`src/rtl/reg_writeback_queue.sv`:
```
// Writeback FIFO in front of the register bank: drains one entry per cycle to the bank
// write port and flags read hazards against pending writes. REG_WRITEBACK_FORWARDING_EN adds forwarding.
module reg_writeback_queue #(
  parameter int unsigned ADDR_W = 4,
  parameter int unsigned DATA_W = 8,
  parameter int unsigned DEPTH  = 4
) (
  input  logic              CLK,
  input  logic              RST,
  input  logic              in_valid,
  output logic              in_ready,
  input  logic [ADDR_W-1:0] in_addr,
  input  logic [DATA_W-1:0] in_data,
  input  logic              hold,
  output logic [ADDR_W-1:0] W_ADDR,
  output logic              W,
  output logic [DATA_W-1:0] W_DATA,
  input  logic [ADDR_W-1:0] rd_addr_a,
  input  logic [ADDR_W-1:0] rd_addr_b,
  output logic              hazard_a,
  output logic              hazard_b,
  output logic              fwd_valid_a,
  output logic [DATA_W-1:0] fwd_data_a,
  output logic              fwd_valid_b,
  output logic [DATA_W-1:0] fwd_data_b
);

  localparam int unsigned PTR_W = $clog2(DEPTH);
  localparam int unsigned CNT_W = PTR_W + 1;

  logic [ADDR_W-1:0] r_addr [DEPTH];
  logic [DATA_W-1:0] r_data [DEPTH];
  logic [PTR_W-1:0]  r_rd_ptr;
  logic [PTR_W-1:0]  r_wr_ptr;
  logic [CNT_W-1:0]  r_count;

  logic              w_push;
  logic              w_pop;
  logic              w_nonempty;
  logic              w_match_a;
  logic              w_match_b;
  logic [PTR_W-1:0]  w_idx;

  assign w_nonempty = (r_count != '0);
  // in_ready is forced low while reset is held, independent of the (already cleared) count
  assign in_ready   = RST & (r_count != CNT_W'(DEPTH));
  assign W          = w_nonempty & ~hold;
  assign W_ADDR     = w_nonempty ? r_addr[r_rd_ptr] : '0;
  assign W_DATA     = w_nonempty ? r_data[r_rd_ptr] : '0;
  assign w_push     = in_valid & in_ready;
  assign w_pop      = W;

  // Pointer and occupancy state
  always_ff @(posedge CLK or negedge RST) begin
    if (!RST) begin
      r_rd_ptr <= '0;
      r_wr_ptr <= '0;
      r_count  <= '0;
    end else begin
      if (w_push) r_wr_ptr <= r_wr_ptr + PTR_W'(1);
      if (w_pop)  r_rd_ptr <= r_rd_ptr + PTR_W'(1);
      case ({w_push, w_pop})
        2'b10:   r_count <= r_count + CNT_W'(1);
        2'b01:   r_count <= r_count - CNT_W'(1);
        default: r_count <= r_count;
      endcase
    end
  end

  // Entry storage needs no reset; validity is tracked by r_count
  always_ff @(posedge CLK) begin
    if (w_push) begin
      r_addr[r_wr_ptr] <= in_addr;
      r_data[r_wr_ptr] <= in_data;
    end
  end

`ifdef REG_WRITEBACK_FORWARDING_EN
  logic [DATA_W-1:0] w_fwd_a;
  logic [DATA_W-1:0] w_fwd_b;

  // Scan oldest to youngest so the youngest matching entry wins
  always_comb begin
    w_match_a = 1'b0;
    w_match_b = 1'b0;
    w_fwd_a   = '0;
    w_fwd_b   = '0;
    w_idx     = r_rd_ptr;
    for (int unsigned k = 0; k < DEPTH; k++) begin
      w_idx = r_rd_ptr + PTR_W'(k);
      if (CNT_W'(k) < r_count) begin
        if (r_addr[w_idx] == rd_addr_a) begin
          w_match_a = 1'b1;
          w_fwd_a   = r_data[w_idx];
        end
        if (r_addr[w_idx] == rd_addr_b) begin
          w_match_b = 1'b1;
          w_fwd_b   = r_data[w_idx];
        end
      end
    end
  end

  assign hazard_a    = 1'b0;
  assign hazard_b    = 1'b0;
  assign fwd_valid_a = w_match_a;
  assign fwd_valid_b = w_match_b;
  assign fwd_data_a  = w_fwd_a;
  assign fwd_data_b  = w_fwd_b;
`else
  // Any pending entry (including the head being written now) blocks the read
  always_comb begin
    w_match_a = 1'b0;
    w_match_b = 1'b0;
    w_idx     = r_rd_ptr;
    for (int unsigned k = 0; k < DEPTH; k++) begin
      w_idx = r_rd_ptr + PTR_W'(k);
      if (CNT_W'(k) < r_count) begin
        if (r_addr[w_idx] == rd_addr_a) w_match_a = 1'b1;
        if (r_addr[w_idx] == rd_addr_b) w_match_b = 1'b1;
      end
    end
  end

  assign hazard_a    = w_match_a;
  assign hazard_b    = w_match_b;
  assign fwd_valid_a = 1'b0;
  assign fwd_valid_b = 1'b0;
  assign fwd_data_a  = '0;
  assign fwd_data_b  = '0;
`endif

endmodule

```
`config.mk`:
```
export PLATFORM = asap7
export DESIGN_NAME = reg_writeback_queue
export DESIGN_NICKNAME = d
export VERILOG_FILES = /design/src/rtl/reg_writeback_queue.sv
export SDC_FILE = /design/constraint.sdc
export NUM_CORES = 1
export LEC_CHECK = 0
export BUFFER_PORTS_ARGS = -buffer_cell BUFx2_ASAP7_75t_R
export CORE_UTILIZATION = 25
export CORNER = TC
export CTS_CLUSTER_DIAMETER = 40
export DETAILED_ROUTE_END_ITERATION = 8
export GPL_TIMING_DRIVEN = 0
export PLACE_DENSITY = 0.47
export SYNTH_ARGS = -nofsm -noshare
export SYNTH_HDL_FRONTEND = slang
export SYNTH_SLANG_ARGS = --single-unit
```
`constraint.sdc`:
```
# times in ps, capacitances in fF
create_clock -name CLK -period 810 [get_ports CLK]
set_input_delay 162 -clock CLK [delete_from_list [all_inputs] [get_ports CLK]]
set_output_delay 162 -clock CLK [all_outputs]
set_load 5 [all_outputs]
```
`asap7_excerpts/config.mk`:
```
# Excerpt of asap7/config.mk
# A value set with ?= is a default, which the design's own settings replace.
export DONT_USE_CELLS          = *x1p*_ASAP7* *xp*_ASAP7*
export DONT_USE_CELLS          += SDF* ICG*
export PLACE_DENSITY ?= 0.60
export MIN_ROUTING_LAYER       ?= M2
export MIN_CLK_ROUTING_LAYER   ?= M4
export MAX_ROUTING_LAYER       ?= M7
```
`asap7_excerpts/tech.lef`:
```
# Excerpt of asap7/lef/asap7_tech_1x_201209.lef
LAYER M2
  TYPE ROUTING ;
  DIRECTION HORIZONTAL ;
  WIDTH 0.018 ;
  PITCH 0.045 0.036 ;
END M2
LAYER M3
  TYPE ROUTING ;
  DIRECTION VERTICAL ;
  PITCH 0.036 ;
  WIDTH 0.018 ;
END M3
LAYER M4
  TYPE ROUTING ;
  DIRECTION HORIZONTAL ;
  PITCH 0.048 ;
  WIDTH 0.024 ;
END M4
LAYER M5
  TYPE ROUTING ;
  DIRECTION VERTICAL ;
  PITCH 0.048 ;
  WIDTH 0.024 ;
END M5
LAYER M6
  TYPE ROUTING ;
  DIRECTION HORIZONTAL ;
  PITCH 0.064 ;
  WIDTH 0.032 ;
END M6
LAYER M7
  TYPE ROUTING ;
  DIRECTION VERTICAL ;
  PITCH 0.064 ;
  WIDTH 0.032 ;
  TYPE ROUTING ;
  DIRECTION VERTICAL ;
END M7
# Excerpt of asap7/lef/asap7sc7p5t_28_R_1x_220121a.lef
SITE asap7sc7p5t
  CLASS CORE ;
  SIZE 0.054 BY 0.270 ;
END asap7sc7p5t
```
`asap7_excerpts/setRC.tcl`:
```
# Excerpt of asap7/setRC.tcl
# Resistance in kohm and capacitance in fF, per um of wire. Final timing uses extracted values instead.
set_layer_rc -layer M2 -resistance 4.62311E-02 -capacitance 1.84542E-01
set_layer_rc -layer M3 -resistance 3.63251E-02 -capacitance 1.53955E-01
set_layer_rc -layer M4 -resistance 2.03083E-02 -capacitance 1.89434E-01
set_layer_rc -layer M5 -resistance 1.93005E-02 -capacitance 1.71593E-01
set_layer_rc -layer M6 -resistance 1.18619E-02 -capacitance 1.76146E-01
set_layer_rc -layer M7 -resistance 1.25311E-02 -capacitance 1.47030E-01
set_wire_rc -signal -resistance 3.23151E-02 -capacitance 1.73323E-01
set_wire_rc -clock -resistance 5.13971E-02 -capacitance 1.44549E-01
```
`asap7_excerpts/cells.lib`:
```
/* Excerpt of the cell library that the flow read, with its values unchanged. It holds, for a
   selection of cell families, the type with the most total area after synthesis (run 1). It also
   covers part of the worst setup path after layout (run 1). Delay tables are given for some arcs of
   that path, cut to the rows and columns near its slews and loads. Where several tables fit an
   arc's edges, the slowest sets its delay; tables that set no delay on this path are left out.
   Further tables are examples, with their first few index points only. All files have the units and
   conditions of the first. Other cells, attributes and tables are omitted. */
/* asap7/lib/NLDM/asap7sc7p5t_AO_RVT_TT_nldm_211120.lib.gz */
library (asap7sc7p5t_AO_RVT_TT_nldm_211120) {
  delay_model : table_lookup;
  capacitive_load_unit (1,ff);
  leakage_power_unit : "1pW";
  time_unit : "1ps";
  voltage_unit : "1V";
  nom_temperature : 25;
  nom_voltage : 0.7;
  operating_conditions (PVT_0P7V_25C) {
    process : 1;
    temperature : 25;
    voltage : 0.7;
  }
  lu_table_template (delay_template_7x7_x1) {
    variable_1 : input_net_transition;
    variable_2 : total_output_net_capacitance;
  }
  cell (AO21x1_ASAP7_75t_R) {
    area : 0.08748;
    leakage_power () {
      value : 121.333;
    }
    pin (Y) {
      direction : output;
      function : "(A1 * A2) + (B)";
      max_capacitance : 46.08;
      timing () {
        related_pin : "A1";
        timing_sense : positive_unate;
        timing_type : combinational;
        cell_rise (delay_template_7x7_x1) {
          index_1 ("20, 40, 80, 160");
          index_2 ("1.44, 2.88");
          values ( \
            "23.3056, 29.3142", \
            "26.5691, 32.6803", \
            "31.1322, 37.3384", \
            "37.4959, 43.7867" \
          );
        }
      }
    }
    pin (A1) {
      direction : input;
      capacitance : 0.556025;
      rise_capacitance : 0.556025;
      fall_capacitance : 0.547479;
    }
    pin (A2) {
      direction : input;
      capacitance : 0.57002;
      rise_capacitance : 0.57002;
      fall_capacitance : 0.56961;
    }
    pin (B) {
      direction : input;
      capacitance : 0.570737;
      rise_capacitance : 0.56451;
      fall_capacitance : 0.570737;
    }
  }
}
/* asap7/lib/NLDM/asap7sc7p5t_INVBUF_RVT_TT_nldm_220122.lib.gz */
library (asap7sc7p5t_INVBUF_RVT_TT_nldm_211120) {
  lu_table_template (delay_template_7x7_x1) {
    variable_1 : input_net_transition;
    variable_2 : total_output_net_capacitance;
  }
  cell (BUFx2_ASAP7_75t_R) {
    area : 0.0729;
    pin (Y) {
      direction : output;
      function : "A";
      max_capacitance : 92.16;
      timing () {
        related_pin : "A";
        timing_sense : positive_unate;
        timing_type : combinational;
        cell_rise (delay_template_7x7_x1) {
          index_1 ("20, 40");
          index_2 ("5.76, 11.52");
          values ( \
            "31.5351, 43.0399", \
            "37.1229, 48.6769" \
          );
        }
      }
    }
    pin (A) {
      direction : input;
      capacitance : 0.534279;
      rise_capacitance : 0.534279;
      fall_capacitance : 0.53423;
    }
  }
  cell (INVx2_ASAP7_75t_R) {
    area : 0.05832;
    pin (Y) {
      direction : output;
      function : "!A";
      max_capacitance : 92.16;
      timing () {
        related_pin : "A";
        timing_sense : negative_unate;
        timing_type : combinational;
        cell_rise (delay_template_7x7_x1) {
          index_1 ("20, 40, 80, 160");
          index_2 ("2.88, 5.76");
          values ( \
            "14.8192, 20.7805", \
            "20.0835, 27.8112", \
            "27.2426, 38.1003", \
            "36.9854, 52.263" \
          );
        }
      }
    }
    pin (A) {
      direction : input;
      capacitance : 1.19281;
      rise_capacitance : 1.19281;
      fall_capacitance : 1.19161;
    }
  }
}
/* asap7/lib/NLDM/asap7sc7p5t_SEQ_RVT_TT_nldm_220123.lib */
library (asap7sc7p5t_SEQ_RVT_TT_nldm_220123) {
  lu_table_template (delay_template_7x7) {
    variable_1 : input_net_transition;
    variable_2 : total_output_net_capacitance;
  }
  power_lut_template (passive_power_template_7x1) {
    variable_1 : input_transition_time;
  }
  cell (DFFASRHQNx1_ASAP7_75t_R) {
    area : 0.37908;
    pin (QN) {
      direction : output;
      function : "IQN";
      max_capacitance : 46.08;
      timing () {
        related_pin : "CLK";
        timing_sense : non_unate;
        timing_type : rising_edge;
        cell_fall (delay_template_7x7) {
          index_1 ("10, 20, 40");
          index_2 ("2.88, 5.76");
          values ( \
            "68.9454, 82.3745", \
            "72.3062, 85.7377", \
            "77.9739, 91.4094" \
          );
        }
      }
    }
    pin (CLK) {
      direction : input;
      capacitance : 0.462899;
      rise_capacitance : 0.462899;
      fall_capacitance : 0.461096;
    }
    pin (D) {
      direction : input;
      capacitance : 0.561679;
      rise_capacitance : 0.561679;
      fall_capacitance : 0.558755;
    }
    pin (RESETN) {
      direction : input;
      capacitance : 0.73979;
      rise_capacitance : 0.73979;
      fall_capacitance : 0.737324;
    }
    pin (SETN) {
      direction : input;
      capacitance : 1.07945;
      rise_capacitance : 1.07724;
      fall_capacitance : 1.07945;
    }
    ff (IQN,IQNN) {
      clear : "!SETN";
      clocked_on : "CLK";
      next_state : "!D";
      preset : "!RESETN";
    }
  }
  cell (DFFHQNx1_ASAP7_75t_R) {
    area : 0.2916;
    leakage_power () {
      value : 229.737;
    }
    pin (QN) {
      direction : output;
      function : "IQN";
      max_capacitance : 46.08;
    }
    pin (CLK) {
      direction : input;
      capacitance : 0.474736;
      rise_capacitance : 0.474467;
      fall_capacitance : 0.474736;
      internal_power () {
        when : "(!D * !QN)";
        fall_power (passive_power_template_7x1) {
          index_1 ("5, 10");
          values ( \
            "0.573837, 0.570405" \
          );
        }
      }
    }
    pin (D) {
      direction : input;
      capacitance : 0.558822;
      rise_capacitance : 0.558822;
      fall_capacitance : 0.555706;
    }
    ff (IQN,IQNN) {
      clocked_on : "CLK";
      next_state : "!D";
    }
  }
}
/* asap7/lib/NLDM/asap7sc7p5t_SIMPLE_RVT_TT_nldm_211120.lib.gz */
library (asap7sc7p5t_SIMPLE_RVT_TT_nldm_211120) {
  lu_table_template (delay_template_7x7_x1) {
    variable_1 : input_net_transition;
    variable_2 : total_output_net_capacitance;
  }
  cell (AND5x1_ASAP7_75t_R) {
    area : 0.11664;
    pin (Y) {
      direction : output;
      function : "(A * B * C * D * E)";
      max_capacitance : 368.64;
      timing () {
        related_pin : "B";
        timing_sense : positive_unate;
        timing_type : combinational;
        cell_fall (delay_template_7x7_x1) {
          index_1 ("5, 10");
          index_2 ("5.76, 11.52");
          values ( \
            "36.1877, 54.9503", \
            "37.9969, 56.7545" \
          );
        }
      }
    }
    pin (A) {
      direction : input;
      capacitance : 0.515454;
      rise_capacitance : 0.513543;
      fall_capacitance : 0.515454;
    }
    pin (B) {
      direction : input;
      capacitance : 0.467662;
      rise_capacitance : 0.467662;
      fall_capacitance : 0.45698;
    }
    pin (C) {
      direction : input;
      capacitance : 0.466734;
      rise_capacitance : 0.466734;
      fall_capacitance : 0.454886;
    }
    pin (D) {
      direction : input;
      capacitance : 0.468173;
      rise_capacitance : 0.468173;
      fall_capacitance : 0.455267;
    }
    pin (E) {
      direction : input;
      capacitance : 0.505024;
      rise_capacitance : 0.505024;
      fall_capacitance : 0.491115;
    }
  }
  cell (OR4x1_ASAP7_75t_R) {
    area : 0.10206;
    pin (Y) {
      direction : output;
      function : "(A) + (B) + (C) + (D)";
      max_capacitance : 46.08;
      timing () {
        related_pin : "C";
        timing_sense : positive_unate;
        timing_type : combinational;
        cell_fall (delay_template_7x7_x1) {
          index_1 ("10, 20");
          index_2 ("0.72, 1.44, 2.88");
          values ( \
            "37.0221, 41.0928, 47.6996", \
            "39.0437, 43.1296, 49.7185" \
          );
        }
      }
    }
    pin (A) {
      direction : input;
      capacitance : 0.596175;
      rise_capacitance : 0.596175;
      fall_capacitance : 0.592498;
    }
    pin (B) {
      direction : input;
      capacitance : 0.551855;
      rise_capacitance : 0.541074;
      fall_capacitance : 0.551855;
    }
    pin (C) {
      direction : input;
      capacitance : 0.547777;
      rise_capacitance : 0.537029;
      fall_capacitance : 0.547777;
    }
    pin (D) {
      direction : input;
      capacitance : 0.567232;
      rise_capacitance : 0.554792;
      fall_capacitance : 0.567232;
    }
  }
  cell (XNOR2x2_ASAP7_75t_R) {
    area : 0.16038;
    leakage_power () {
      value : 236.537;
    }
    pin (Y) {
      direction : output;
      function : "(A * B) + (!A * !B)";
      max_capacitance : 92.16;
      timing () {
        related_pin : "B";
        timing_sense : negative_unate;
        timing_type : combinational;
        when : "!A";
        cell_fall (delay_template_7x7_x1) {
          index_1 ("20, 40, 80");
          index_2 ("1.44, 2.88");
          values ( \
            "38.2382, 41.883", \
            "42.1618, 45.8018", \
            "47.7911, 51.4048" \
          );
        }
      }
    }
    pin (A) {
      direction : input;
      capacitance : 0.972655;
      rise_capacitance : 0.968393;
      fall_capacitance : 0.972655;
    }
    pin (B) {
      direction : input;
      capacitance : 0.940348;
      rise_capacitance : 0.940348;
      fall_capacitance : 0.83577;
    }
  }
}
```
After elaboration in Yosys (flattened, before gate mapping)
Memory sizes are Yosys's and may differ from the RTL's. Index checks and enable logic that the tools add are counted.

Add/subtract/negate cells: 6. Order comparisons: 4. Equal/unequal tests: 11. Muxes and demuxes: 21. Bitwise operators: 4. Reductions and logical operators: 2.

Operators by type and width (count): $eq A4 B4 Y1 (8); $mux W1 (18); $mux W8 (1); $lt A1 B3 Y1 const A (2); $lt A2 B3 Y1 const A (2); $pmux W3 S2 (1); $add A2 B1 Y2 const B (2); $add A2 B2 Y2 const B (2); $mux W4 (1); $add A3 B1 Y3 const B (1); $and A1 B1 Y1 (3); $ne A3 B3 Y1 const B (1); $reduce_bool A3 Y1 (1); $sub A3 B1 Y3 const B (1); $eq A2 B1 Y1 const B (1); $eq A2 B2 Y1 const B (1); $reduce_bool A2 Y1 (1); $not A1 Y1 (1).

Flip-flop bits (word level): 7. RAM bits: 48. Logic and storage cells: 53. Memories kept: 2.

Memories: r_data (words 4, bits a word 8, rd ports 1, clocked after memory_dff 0, write ports 1, RTL line 32) `logic [DATA_W-1:0] r_data [DEPTH];`; r_addr (words 4, bits a word 4, rd ports 4, clocked after memory_dff 0, write ports 1, RTL line 31) `logic [ADDR_W-1:0] r_addr [DEPTH];`.

Longest topological paths before layout
Gate-level depths: netlist (run 1). An unclocked memory read counts as a cell.

Depth in word-level cells: 10. Gate-level depth with buffers: 9. Mapped depth without buffers: 6.

Least setup slack after synthesis (run 1)
No wires, ideal clock.

Path type: input to output. Start point: in rd_addr_b[2]. End point: out hazard_b. Arrival: 287.7 ps. Required time: 648.0 ps. Path slack: 360.3 ps. Cell stages on the path: 5. Buffers on the path: 0. Path through: INVx1 > OA33x2 > OAI21x1 > NOR3x1 > OR4x1.

Cells in the longest elaborated chain, start to end: 9. Elaborated cells between the ends (all ways): 12. Those cells by class: eq/ne (4); mux (8).

RTL lines: start: declaration (RTL line 19) `input logic [ADDR_W-1:0] rd_addr_b,`; $eq A4 B4 Y1 (RTL line 120) `if (r_addr[w_idx] == rd_addr_b) w_match_b = 1'b1;`; $mux W1 (RTL line 120); $mux W1 (RTL line 118) `if (CNT_W'(k) < r_count) begin`; $mux W1 (RTL line 120); $mux W1 (RTL line 118); $mux W1 (RTL line 120); $mux W1 (RTL line 118); $mux W1 (RTL line 120); $mux W1 * (RTL line 118); end: declaration (RTL line 21) `output logic hazard_b,`.

Every way passes the cells marked *; elsewhere a longest branch is shown, timed or not.

Final worst setup path (run 1)
Start point: reg r_rd_ptr[1]. End point: out hazard_a.

Cells in the longest elaborated chain, start to end: 10. Elaborated cells between the ends (all ways): 16. Those cells by class: add/sub (3); eq/ne (4); mux (8); memory (1).

RTL lines: start: declaration (RTL line 33) `logic [PTR_W-1:0] r_rd_ptr;`; start signal: assignment (RTL line 61) `if (w_pop) r_rd_ptr <= r_rd_ptr + PTR_W'(1);`; $mem_v2 Z4 W4 *; $eq A4 B4 Y1 (RTL line 119) `if (r_addr[w_idx] == rd_addr_a) w_match_a = 1'b1;`; $mux W1 (RTL line 119); $mux W1 (RTL line 118); $mux W1 (RTL line 119); $mux W1 (RTL line 118); $mux W1 (RTL line 119); $mux W1 (RTL line 118); $mux W1 (RTL line 119); $mux W1 * (RTL line 118); end: declaration (RTL line 20) `output logic hazard_a,`.

Marked as above.

The excerpt's cells in the synthesized netlist (run 1)
Cells by type: DFFHQNx1 (count 48, area of all instances 13.997 um2); XNOR2x2 (count 34, area of all instances 5.453 um2); AO21x1 (count 62, area of all instances 5.424 um2); DFFASRHQNx1 (count 7, area of all instances 2.654 um2); BUFx2 (count 31, area of all instances 2.260 um2); AND5x1 (count 7, area of all instances 0.816 um2); OR4x1 (count 4, area of all instances 0.408 um2); INVx2 (count 1, area of all instances 0.058 um2); other types (20) (count 224, area of all instances 19.770 um2); all cells (count 418, area of all instances 50.840 um2).

Slew, load and delay along the final worst setup path (run 1)
With extracted wires. A load is pins plus wire; the timer also models wire resistance, so a delay can differ from the table's value at that load.

Path type: register to output. Launch clock arrival: 59.9 ps.

Arc by arc: DFFASRHQNx1 (pins CLK to QN, transitions rise to fall, wire delay to the input 0.0 ps, input transition 30.7 ps, load 4.79 fF, arc delay 83.6 ps, arrival at the output 143.6 ps); INVx2 (pins A to Y, transitions fall to rise, wire delay to the input 1.2 ps, input transition 54.1 ps, load 3.70 fF, arc delay 25.0 ps, arrival at the output 169.8 ps); BUFx3 (pins A to Y, transitions rise to rise, wire delay to the input 0.2 ps, input transition 29.9 ps, load 6.47 fF, arc delay 30.1 ps, arrival at the output 200.0 ps); BUFx2 (pins A to Y, transitions rise to rise, wire delay to the input 0.7 ps, input transition 24.5 ps, load 8.08 fF, arc delay 36.8 ps, arrival at the output 237.5 ps); AO21x1 (pins A1 to Y, transitions rise to rise, wire delay to the input 0.4 ps, input transition 41.2 ps, load 2.49 fF, arc delay 31.0 ps, arrival at the output 268.9 ps); XNOR2x2 (pins B to Y, transitions rise to fall, wire delay to the input 0.4 ps, input transition 27.0 ps, load 0.75 fF, arc delay 37.9 ps, arrival at the output 307.1 ps); AND5x1 (pins B to Y, transitions fall to fall, wire delay to the input 0.1 ps, input transition 9.5 ps, load 0.86 fF, arc delay 21.8 ps, arrival at the output 329.0 ps); OR4x1 (pins C to Y, transitions fall to fall, wire delay to the input 0.1 ps, input transition 10.0 ps, load 0.65 fF, arc delay 36.6 ps, arrival at the output 365.7 ps); BUFx2 (pins A to Y, transitions fall to fall, wire delay to the input 0.0 ps, input transition 13.3 ps, load 5.14 fF, arc delay 28.2 ps, arrival at the output 394.0 ps).

Arrival: 394.5 ps. Required time: 648.0 ps. Path slack: 253.5 ps.

==> results of run 1 <==
power breakdown:
| part | leakage (nW) | internal [mW] | switching [mW] |
|---|---|---|---|
| registers | 12.2 | 0.154 | 0.0390 |
| logic | 32.4 | 0.227 | 0.193 |
| clock network | 0.921 | 0.0141 | 0.0274 |
metrics by stage:
| step | hold WS (ps) | cells | setup slack, ps |
|---|---|---|---|
| after floorplan | 69.1 | 441 | 360 |
| final | 70.4 | 592 | 254 |
| after detailed placement | 70.7 | 584 | 315 |
| after global routing | 72.4 | 592 | 234 |
| after CTS | 70.7 | 592 | 249 |
| after global placement | 70.8 | 584 | 314 |
kinds of logic after synthesis:
kind of cell    share of synthesized area
compound gates                      0.239
other cells                       0.00172
flops                               0.328
xor+xnor                            0.110
buf+inv                             0.111
simple gates                        0.210
final cells by class:
class                   instances  share of cell area
well taps                     104              0.0518
plain buffers                  45              0.0650
flip-flops and latches         55               0.285
inverters                      42              0.0316
clock buffers                   6             0.00997
tie cells                      25              0.0187
clock inverters                 2             0.00349
multi-input cells             274               0.486
repair buffers                 39              0.0486
critical path, stage by stage (launching register included):
cell	delay, ps
DFFASRHQNx1_ASAP7_75t_R	84
INVx2_ASAP7_75t_R	25
BUFx3_ASAP7_75t_R	30
BUFx2_ASAP7_75t_R	37
AO21x1_ASAP7_75t_R	31
XNOR2x2_ASAP7_75t_R	38
AND5x1_ASAP7_75t_R	22
OR4x1_ASAP7_75t_R	37
BUFx2_ASAP7_75t_R	28
synthesized netlist by cell type (7+ instances only):
| library cell | count |
|---|---|
| AND5x1_ASAP7_75t_R | 7 |
| AND3x1_ASAP7_75t_R | 7 |
| BUFx3_ASAP7_75t_R | 7 |
| DFFHQNx1_ASAP7_75t_R | 48 |
| BUFx2_ASAP7_75t_R | 31 |
| DFFASRHQNx1_ASAP7_75t_R | 7 |
| XNOR2x2_ASAP7_75t_R | 34 |
| OA21x2_ASAP7_75t_R | 22 |
| NAND2x1_ASAP7_75t_R | 37 |
| OA211x2_ASAP7_75t_R | 36 |
| NOR2x1_ASAP7_75t_R | 48 |
| AO21x1_ASAP7_75t_R | 62 |
| INVx1_ASAP7_75t_R | 41 |
placed cells by master, fill, tap and decap left out:
cell	n
AND2x2_ASAP7_75t_R	4
AND2x4_ASAP7_75t_R	1
AND3x1_ASAP7_75t_R	7
AND5x1_ASAP7_75t_R	7
AO21x1_ASAP7_75t_R	62
BUFx2_ASAP7_75t_R	71
BUFx3_ASAP7_75t_R	7
BUFx4_ASAP7_75t_R	5
BUFx4f_ASAP7_75t_R	3
BUFx6f_ASAP7_75t_R	4
DFFASRHQNx1_ASAP7_75t_R	7
DFFHQNx1_ASAP7_75t_R	48
INVx1_ASAP7_75t_R	41
INVx2_ASAP7_75t_R	1
INVx5_ASAP7_75t_R	2
NAND2x1_ASAP7_75t_R	37
NAND3x1_ASAP7_75t_R	1
NOR2x1_ASAP7_75t_R	48
NOR3x1_ASAP7_75t_R	1
OA211x2_ASAP7_75t_R	36
OA21x2_ASAP7_75t_R	22
OA33x2_ASAP7_75t_R	1
OAI21x1_ASAP7_75t_R	1
OR2x2_ASAP7_75t_R	4
OR3x1_ASAP7_75t_R	3
OR4x1_ASAP7_75t_R	4
TIEHIx1_ASAP7_75t_R	7
TIELOx1_ASAP7_75t_R	18
XNOR2x2_ASAP7_75t_R	34
XOR2x2_ASAP7_75t_R	1
per-layer routing:
| metal | share of wire | routed length [um] | vias up | GRT usage |
|---|---|---|---|---|
| M3 | 0.49 | 551 | 148 | 0.107 |
| M2 | 0.42 | 481 | 1929 | 0.119 |
| M6 | 0 | 0 | 0 | 0 |
| M5 | 0.029 | 33 | 0 | 0.0139 |
| M1 | - | - | 1479 | - |
| M7 | 0 | 0 | - | 0 |
| M4 | 0.057 | 65 | 33 | 0.0141 |
worst min-delay path by stage:
stage	from	end	slack (ps)	cells past startpoint
finish	r_data[3][7]$_DFFE_PP_	r_data[3][7]$_DFFE_PP_	70	2
global route	r_data[2][0]$_DFFE_PP_	r_data[2][0]$_DFFE_PP_	72	2
CTS	r_data[3][1]$_DFFE_PP_	r_data[3][1]$_DFFE_PP_	71	2
detailed placement	r_data[3][2]$_DFFE_PP_	r_data[3][2]$_DFFE_PP_	71	2
global placement	r_data[1][4]$_DFFE_PP_	r_data[1][4]$_DFFE_PP_	71	2
floorplan	r_data[3][0]$_DFFE_PP_	r_data[3][0]$_DFFE_PP_	69	2
state kept, by name (all words and copies together), names as in the netlist:
name / cells
r_wr_ptr: 2
r_data: 32
r_addr: 16
r_rd_ptr: 2
r_count: 3
==> impl_metrics.xml, run 1 <==
<?xml version="1.0" encoding="UTF-8"?>
<metrics>
  <group name="detailed_routing">
    <metric name="post_drt_via_cell_ratio" unit="">6.06</metric>
    <metric name="drtIter0Drc" unit="">75</metric>
    <metric name="detailroute.via_count" unit="">3589</metric>
    <metric name="routed_wire_length_per_instance" unit="um">1.91</metric>
    <metric name="detail-route-antenna-nets" unit="">0</metric>
    <metric name="remaining_drc_errors" unit="">0</metric>
    <metric name="first_pass_iters" unit="">3</metric>
    <metric name="postRouteWirelength" unit="mm">1.13</metric>
  </group>
  <group name="synth">
    <metric name="synth_seq_area_share" unit="">0.328</metric>
    <metric name="synth.largest_area_cell" unit="">DFFHQNx1_ASAP7_75t_R</metric>
    <metric name="syn-cell-area" unit="sq um">50.8</metric>
    <metric name="synth-seq-cells" unit="">55</metric>
    <metric name="syn_avg_cell_area" unit="sq um">0.122</metric>
    <metric name="yosysUniqueCellTypes" unit="">28</metric>
    <metric name="total_number_of_yosys_warnings" unit="">1</metric>
    <metric name="netlist_instances" unit="">418</metric>
    <metric name="async_reset_ff_frac" unit="">0.127</metric>
    <metric name="dominantRegCellSynth" unit="">DFFHQNx1_ASAP7_75t_R</metric>
    <metric name="synthTopCellsByArea" unit="">DFFHQNx1_ASAP7_75t_R, XNOR2x2_ASAP7_75t_R, AO21x1_ASAP7_75t_R</metric>
    <metric name="yosysTopAreaCellShare" unit="">0.275</metric>
  </group>
  <group name="sta">
    <metric name="report.final.setup_viol" unit="">0</metric>
    <metric name="maxSlewViolCount" unit="">0</metric>
    <metric name="clk_skew" unit="ps">3.99</metric>
    <metric name="slew_headroom" unit="">0.809</metric>
    <metric name="share_of_the_clock_period_used_by_the_worst_path" unit="">0.687</metric>
    <metric name="timing_hold_violations_final" unit="">0</metric>
    <metric name="rsz_0062_raised_after_global_routing" unit="">false</metric>
    <metric name="finalWorstPathRequiredPeriod" unit="ps">556</metric>
    <metric name="clock.fmax" unit="MHz">1800</metric>
    <metric name="setup_total_negative_slack" unit="ps">0</metric>
    <metric name="tightest_slew" unit="ps">61.1</metric>
  </group>
  <group name="placed_design">
    <metric name="gpl.final_weighted_congestion" unit="">0.526</metric>
    <metric name="place.port_buffers" unit="">39</metric>
    <metric name="place_area" unit="sq um">57.7</metric>
    <metric name="hpwl" unit="um">868</metric>
  </group>
  <group name="worst_setup_path">
    <metric name="ff2ff_setup_slack" unit="ps">497</metric>
    <metric name="critPathCapture" unit="">hazard_a</metric>
    <metric name="crit_path_start_kind" unit="">flop</metric>
    <metric name="reg2reg_from" unit="">r_count[1]$_DFFE_PN0P_</metric>
    <metric name="worstReg2RegEnd" unit="">r_data[0][0]$_DFFE_PP_</metric>
    <metric name="origin_of_the_worst_setup_path" unit="">r_rd_ptr[1]$_DFFE_PN0P_</metric>
    <metric name="critPathArrivalTime" unit="ps">394</metric>
    <metric name="setup.worst_path.end_class" unit="">output port</metric>
    <metric name="required" unit="ps">648</metric>
    <metric name="worst_r2r_path_depth" unit="">8</metric>
    <metric name="worstPathMaxFanout" unit="">10</metric>
    <metric name="criticalPathCategory" unit="">flop to output port</metric>
  </group>
  <group name="clock_tree">
    <metric name="clock_tree.root_cell" unit="">BUFx4_ASAP7_75t_R</metric>
    <metric name="post-cts-setup-buffer-count" unit="">0</metric>
    <metric name="clk_transition_reported_paths" unit="ps">31</metric>
    <metric name="max_clock_buf_depth" unit="">2</metric>
    <metric name="cts_tree" unit="">done</metric>
    <metric name="post_cts_resized" unit="">0</metric>
    <metric name="clk-insertion-delay-late" unit="ps">61</metric>
    <metric name="tritoncts.num_buffers" unit="">5</metric>
    <metric name="cts.sinks" unit="">55</metric>
    <metric name="htree_num_levels" unit="">2</metric>
    <metric name="cts-hold-fix-buffers" unit="">0</metric>
  </group>
  <group name="layout">
    <metric name="syn_to_final_growth" unit="%">15.1</metric>
    <metric name="finish.net_count" unit="">511</metric>
    <metric name="layout.cell_area.non_filler" unit="sq um">58.5</metric>
    <metric name="ff_latch_area" unit="sq um">16.7</metric>
    <metric name="num_antenna_cells" unit="">0</metric>
    <metric name="multi_input_area" unit="sq um">28.4</metric>
    <metric name="filler_cell_count" unit="">970</metric>
    <metric name="drive_gt1_frac" unit="">0.402</metric>
    <metric name="post-route-util" unit="">0.293</metric>
  </group>
  <group name="global_routing">
    <metric name="grt.total_usage" unit="">0.0525</metric>
    <metric name="vias_in_the_first_global_route" unit="">3311</metric>
    <metric name="grt_first_pass_wirelength" unit="mm">1.73</metric>
    <metric name="overflow" unit="">0</metric>
    <metric name="largest_net_degree_at_the_start_of_global_routing" unit="">18</metric>
  </group>
  <group name="pwr">
    <metric name="vdd_drop_max" unit="mV">2.32</metric>
    <metric name="power_density" unit="mW/mm^2">11200</metric>
    <metric name="power" unit="uW">654</metric>
    <metric name="leakage" unit="nW">45.6</metric>
  </group>
  <group name="floorplan">
    <metric name="die_height" unit="um">16.3</metric>
    <metric name="floorplan.die.width" unit="um">16.3</metric>
    <metric name="placeableCoreArea" unit="sq um">199</metric>
    <metric name="floorplan.die_area" unit="sq um">264</metric>
    <metric name="rows" unit="">52</metric>
    <metric name="pin_count" unit="">58</metric>
    <metric name="initial_core_util" unit="">0.255</metric>
  </group>
  <group name="min_path">
    <metric name="hp-class" unit="">flop to flop</metric>
  </group>
  <group name="status">
    <metric name="outcome" unit="">finished clean</metric>
  </group>
  <group name="flow_run">
    <metric name="cap_viol_max_count" unit="">0</metric>
  </group>
</metrics>
Power figures use the tool's default switching activity.
==> run 2: changes to the inputs <==
PLACE_DENSITY = 0.49   (was 0.47)
clock period = 460 ps   (was 810 ps; I/O delays follow)
==> run 2 against run 1 <==
  * The run now ends with negative setup slack unresolved
  * Core utilization grew 0.69 points
  * Via count grew 1.5%
  * Count of clock-buffer cells in the layout is the same
  * Sequential power grew 75%
  * Power grew 82%
  * Setup slack lost 260 ps
  * Global-route usage grew 0.083 points
  * First-iteration DRC count grew 5.3%
  * Sequential share of layout area shrank 0.65 points
  * Critical path type unchanged
  * Largest power group unchanged
==> impl_metrics.xml, run 2 (synthesis results as in run 1) <==
<?xml version="1.0" encoding="UTF-8"?>
<metrics>
  <group name="sta">
    <metric name="final.setup.worst_slack" unit="ps">-2.49</metric>
    <metric name="slew_headroom" unit="">0.806</metric>
    <metric name="tightest_slew" unit="ps">62.1</metric>
    <metric name="clk_skew" unit="ps">5.05</metric>
    <metric name="finalWorstPathRequiredPeriod" unit="ps">462</metric>
    <metric name="rsz_0062_raised_after_global_routing" unit="">true</metric>
    <metric name="report.final.setup_viol" unit="">2</metric>
    <metric name="maxSlewViolCount" unit="">0</metric>
    <metric name="timing_hold_violations_final" unit="">0</metric>
    <metric name="final.hold.worst_slack" unit="ps">19.9</metric>
    <metric name="clock.fmax" unit="MHz">2160</metric>
    <metric name="share_of_the_clock_period_used_by_the_worst_path" unit="">1.01</metric>
  </group>
  <group name="worst_setup_path">
    <metric name="required" unit="ps">368</metric>
    <metric name="criticalPathCategory" unit="">flop to output port</metric>
    <metric name="crit_path_start_kind" unit="">flop</metric>
    <metric name="worstPathMaxFanout" unit="">6</metric>
    <metric name="critPathArrivalTime" unit="ps">370</metric>
    <metric name="setup.worst_path.end_class" unit="">output port</metric>
  </group>
  <group name="detailed_routing">
    <metric name="detailroute.via_count" unit="">3643</metric>
    <metric name="post_drt_via_cell_ratio" unit="">6.08</metric>
    <metric name="first_pass_iters" unit="">4</metric>
    <metric name="drtIter0Drc" unit="">79</metric>
    <metric name="routed_wire_length_per_instance" unit="um">1.92</metric>
    <metric name="highest-signal-layer" unit="">M5</metric>
    <metric name="detail-route-antenna-nets" unit="">0</metric>
    <metric name="m4_wirelength" unit="um">78</metric>
    <metric name="detailroute.wirelength.m3" unit="um">536</metric>
    <metric name="postRouteWirelength" unit="mm">1.15</metric>
    <metric name="wirelength_m2" unit="um">494</metric>
    <metric name="remaining_drc_errors" unit="">0</metric>
  </group>
  <group name="layout">
    <metric name="multi_input_area" unit="sq um">28.5</metric>
    <metric name="filler_cell_count" unit="">976</metric>
    <metric name="ff_latch_area" unit="sq um">16.7</metric>
    <metric name="drive_gt1_frac" unit="">0.414</metric>
    <metric name="syn_to_final_growth" unit="%">17.8</metric>
    <metric name="reg_top3" unit="">r_data (32), r_addr (16), r_count (3)</metric>
    <metric name="top_register" unit="">r_data</metric>
    <metric name="max_reg_flops" unit="">32</metric>
    <metric name="num_antenna_cells" unit="">0</metric>
    <metric name="finish.net_count" unit="">518</metric>
    <metric name="layout.cell_area.non_filler" unit="sq um">59.9</metric>
    <metric name="layout.cells.most_common_list" unit="">BUFx2_ASAP7_75t_R, AO21x1_ASAP7_75t_R, NOR2x1_ASAP7_75t_R, DFFHQNx1_ASAP7_75t_R, INVx1_ASAP7_75t_R</metric>
    <metric name="mostFrequentLayoutCell" unit="">BUFx2_ASAP7_75t_R</metric>
    <metric name="finish.cell_count_without_fillers" unit="">599</metric>
  </group>
  <group name="floorplan">
    <metric name="die_height" unit="um">16.3</metric>
    <metric name="placeableCoreArea" unit="sq um">199</metric>
    <metric name="rows" unit="">52</metric>
    <metric name="floorplan.die_area" unit="sq um">264</metric>
    <metric name="pin_count" unit="">58</metric>
    <metric name="floorplan.die.width" unit="um">16.3</metric>
    <metric name="initial_core_util" unit="">0.255</metric>
  </group>
  <group name="global_routing">
    <metric name="grt_first_pass_wirelength" unit="mm">1.76</metric>
    <metric name="grt.total_usage" unit="">0.0533</metric>
    <metric name="largest_net_degree_at_the_start_of_global_routing" unit="">19</metric>
    <metric name="overflow" unit="">0</metric>
    <metric name="vias_in_the_first_global_route" unit="">3426</metric>
  </group>
  <group name="clock_tree">
    <metric name="max_clock_buf_depth" unit="">2</metric>
    <metric name="tritoncts.num_buffers" unit="">5</metric>
    <metric name="cts_tree" unit="">done</metric>
    <metric name="clk-insertion-delay-late" unit="ps">62</metric>
    <metric name="cts.sinks" unit="">55</metric>
    <metric name="htree_num_levels" unit="">2</metric>
    <metric name="clock_tree.root_cell" unit="">BUFx4_ASAP7_75t_R</metric>
    <metric name="clk_transition_reported_paths" unit="ps">33</metric>
  </group>
  <group name="pwr">
    <metric name="power" unit="mW">1.19</metric>
    <metric name="sw_frac_of_total" unit="">0.393</metric>
    <metric name="pwr-share-clk" unit="">0.065</metric>
    <metric name="power_density" unit="mW/mm^2">19900</metric>
    <metric name="leakage" unit="nW">47.4</metric>
    <metric name="share_of_power_burned_in_registers" unit="">0.283</metric>
    <metric name="vdd_drop_max" unit="mV">3.75</metric>
    <metric name="p_sw" unit="uW">468</metric>
    <metric name="pwr-share-comb" unit="">0.652</metric>
    <metric name="internal_power" unit="uW">722</metric>
  </group>
  <group name="placed_design">
    <metric name="place.port_buffers" unit="">39</metric>
    <metric name="gpl.final_weighted_congestion" unit="">0.534</metric>
    <metric name="hpwl" unit="um">851</metric>
    <metric name="numPlacedInstances" unit="">584</metric>
    <metric name="place_area" unit="sq um">57.7</metric>
  </group>
  <group name="flow_run">
    <metric name="cap_viol_max_count" unit="">0</metric>
  </group>
  <group name="status">
    <metric name="outcome" unit="">complete, but fails checks</metric>
    <metric name="failed_checks" unit="">negative setup slack</metric>
  </group>
  <group name="min_path">
    <metric name="hp-class" unit="">input pin to asynchronous set/reset pin</metric>
  </group>
</metrics>
==> run 2: final timing paths <==
path                                    startpoint                      end  slack [ps]  cells after the start
min reg2reg                 r_data[1][4]$_DFFE_PP_   r_data[1][4]$_DFFE_PP_          70                      2
min                                            RST  r_wr_ptr[0]$_DFFE_PN0P_          20                      1
max reg2reg                 r_count[1]$_DFFE_PN0P_   r_addr[3][3]$_DFFE_PP_         143                      8
max in group asynchronous                      RST  r_rd_ptr[1]$_DFFE_PN0P_         423                      1
max                        r_rd_ptr[0]$_DFFE_PN0P_                 hazard_a          -2                      9
min in group CLK                        in_data[4]   r_data[3][4]$_DFFE_PP_          50                      2
==> run 2: final cells by class <==
class / count / share of cell area
Multi-Input combinational cell: 274 / 0.476
Sequential cell: 55 / 0.278
Buffer: 45 / 0.0696
Timing Repair Buffer: 46 / 0.0592
Tap cell: 104 / 0.0506
Inverter: 42 / 0.0309
Tie cell: 25 / 0.0183
Clock buffer: 6 / 0.0105
Clock inverter: 2 / 0.00730
==> run 2: per-stage QoR <==
| stage | util | worst slack [ps] | TNS, ps |
|---|---|---|---|
| after floorplan | - | 80.7 | 0 |
| after detailed placement | 0.289 | 40.7 | 0 |
| final | 0.300 | -2.49 | -3.86 |
| after global placement | 0.289 | 41.4 | 0 |
| after global routing | 0.300 | -14.6 | -28.2 |
| after CTS | 0.299 | -4.23 | -8.07 |
==> run 2: worst max-delay path, stage by stage, from the launching register on <==
cell	delay [ps]
DFFASRHQNx1_ASAP7_75t_R	60
BUFx3_ASAP7_75t_R	27
BUFx3_ASAP7_75t_R	27
NAND2x1_ASAP7_75t_R	16
OA211x2_ASAP7_75t_R	28
AO21x1_ASAP7_75t_R	22
XNOR2x2_ASAP7_75t_R	37
AND5x1_ASAP7_75t_R	25
OR4x1_ASAP7_75t_R	38
BUFx3_ASAP7_75t_R	25
==> run 2: per-layer routing <==
metal,vias to the layer above,GRT usage
M1,1493,-
M2,1959,0.121
M3,159,0.107
M4,32,0.0152
M5,0,0.0159
M6,0,0
M7,-,0
==> run 2: power by group through the flow <==
stage | combinational, mW | clock, mW | sequential, mW
after floorplan | 0.641 | 0 | 0.339
after global placement | 0.742 | 0 | 0.345
after detailed placement | 0.745 | 0 | 0.346
after CTS | 0.775 | 0.0789 | 0.338
after global routing | 0.813 | 0.0824 | 0.343
final | 0.776 | 0.0772 | 0.337
==> run 2: repair_timing <==
item	in CTS	in global routing
setup buffers	4	1
gates resized for setup	15	2
cloned	1	1
pin swaps	14	16
hold buffers	0	0
setup endpoints to repair	2	2
hold endpoints to repair	0	0
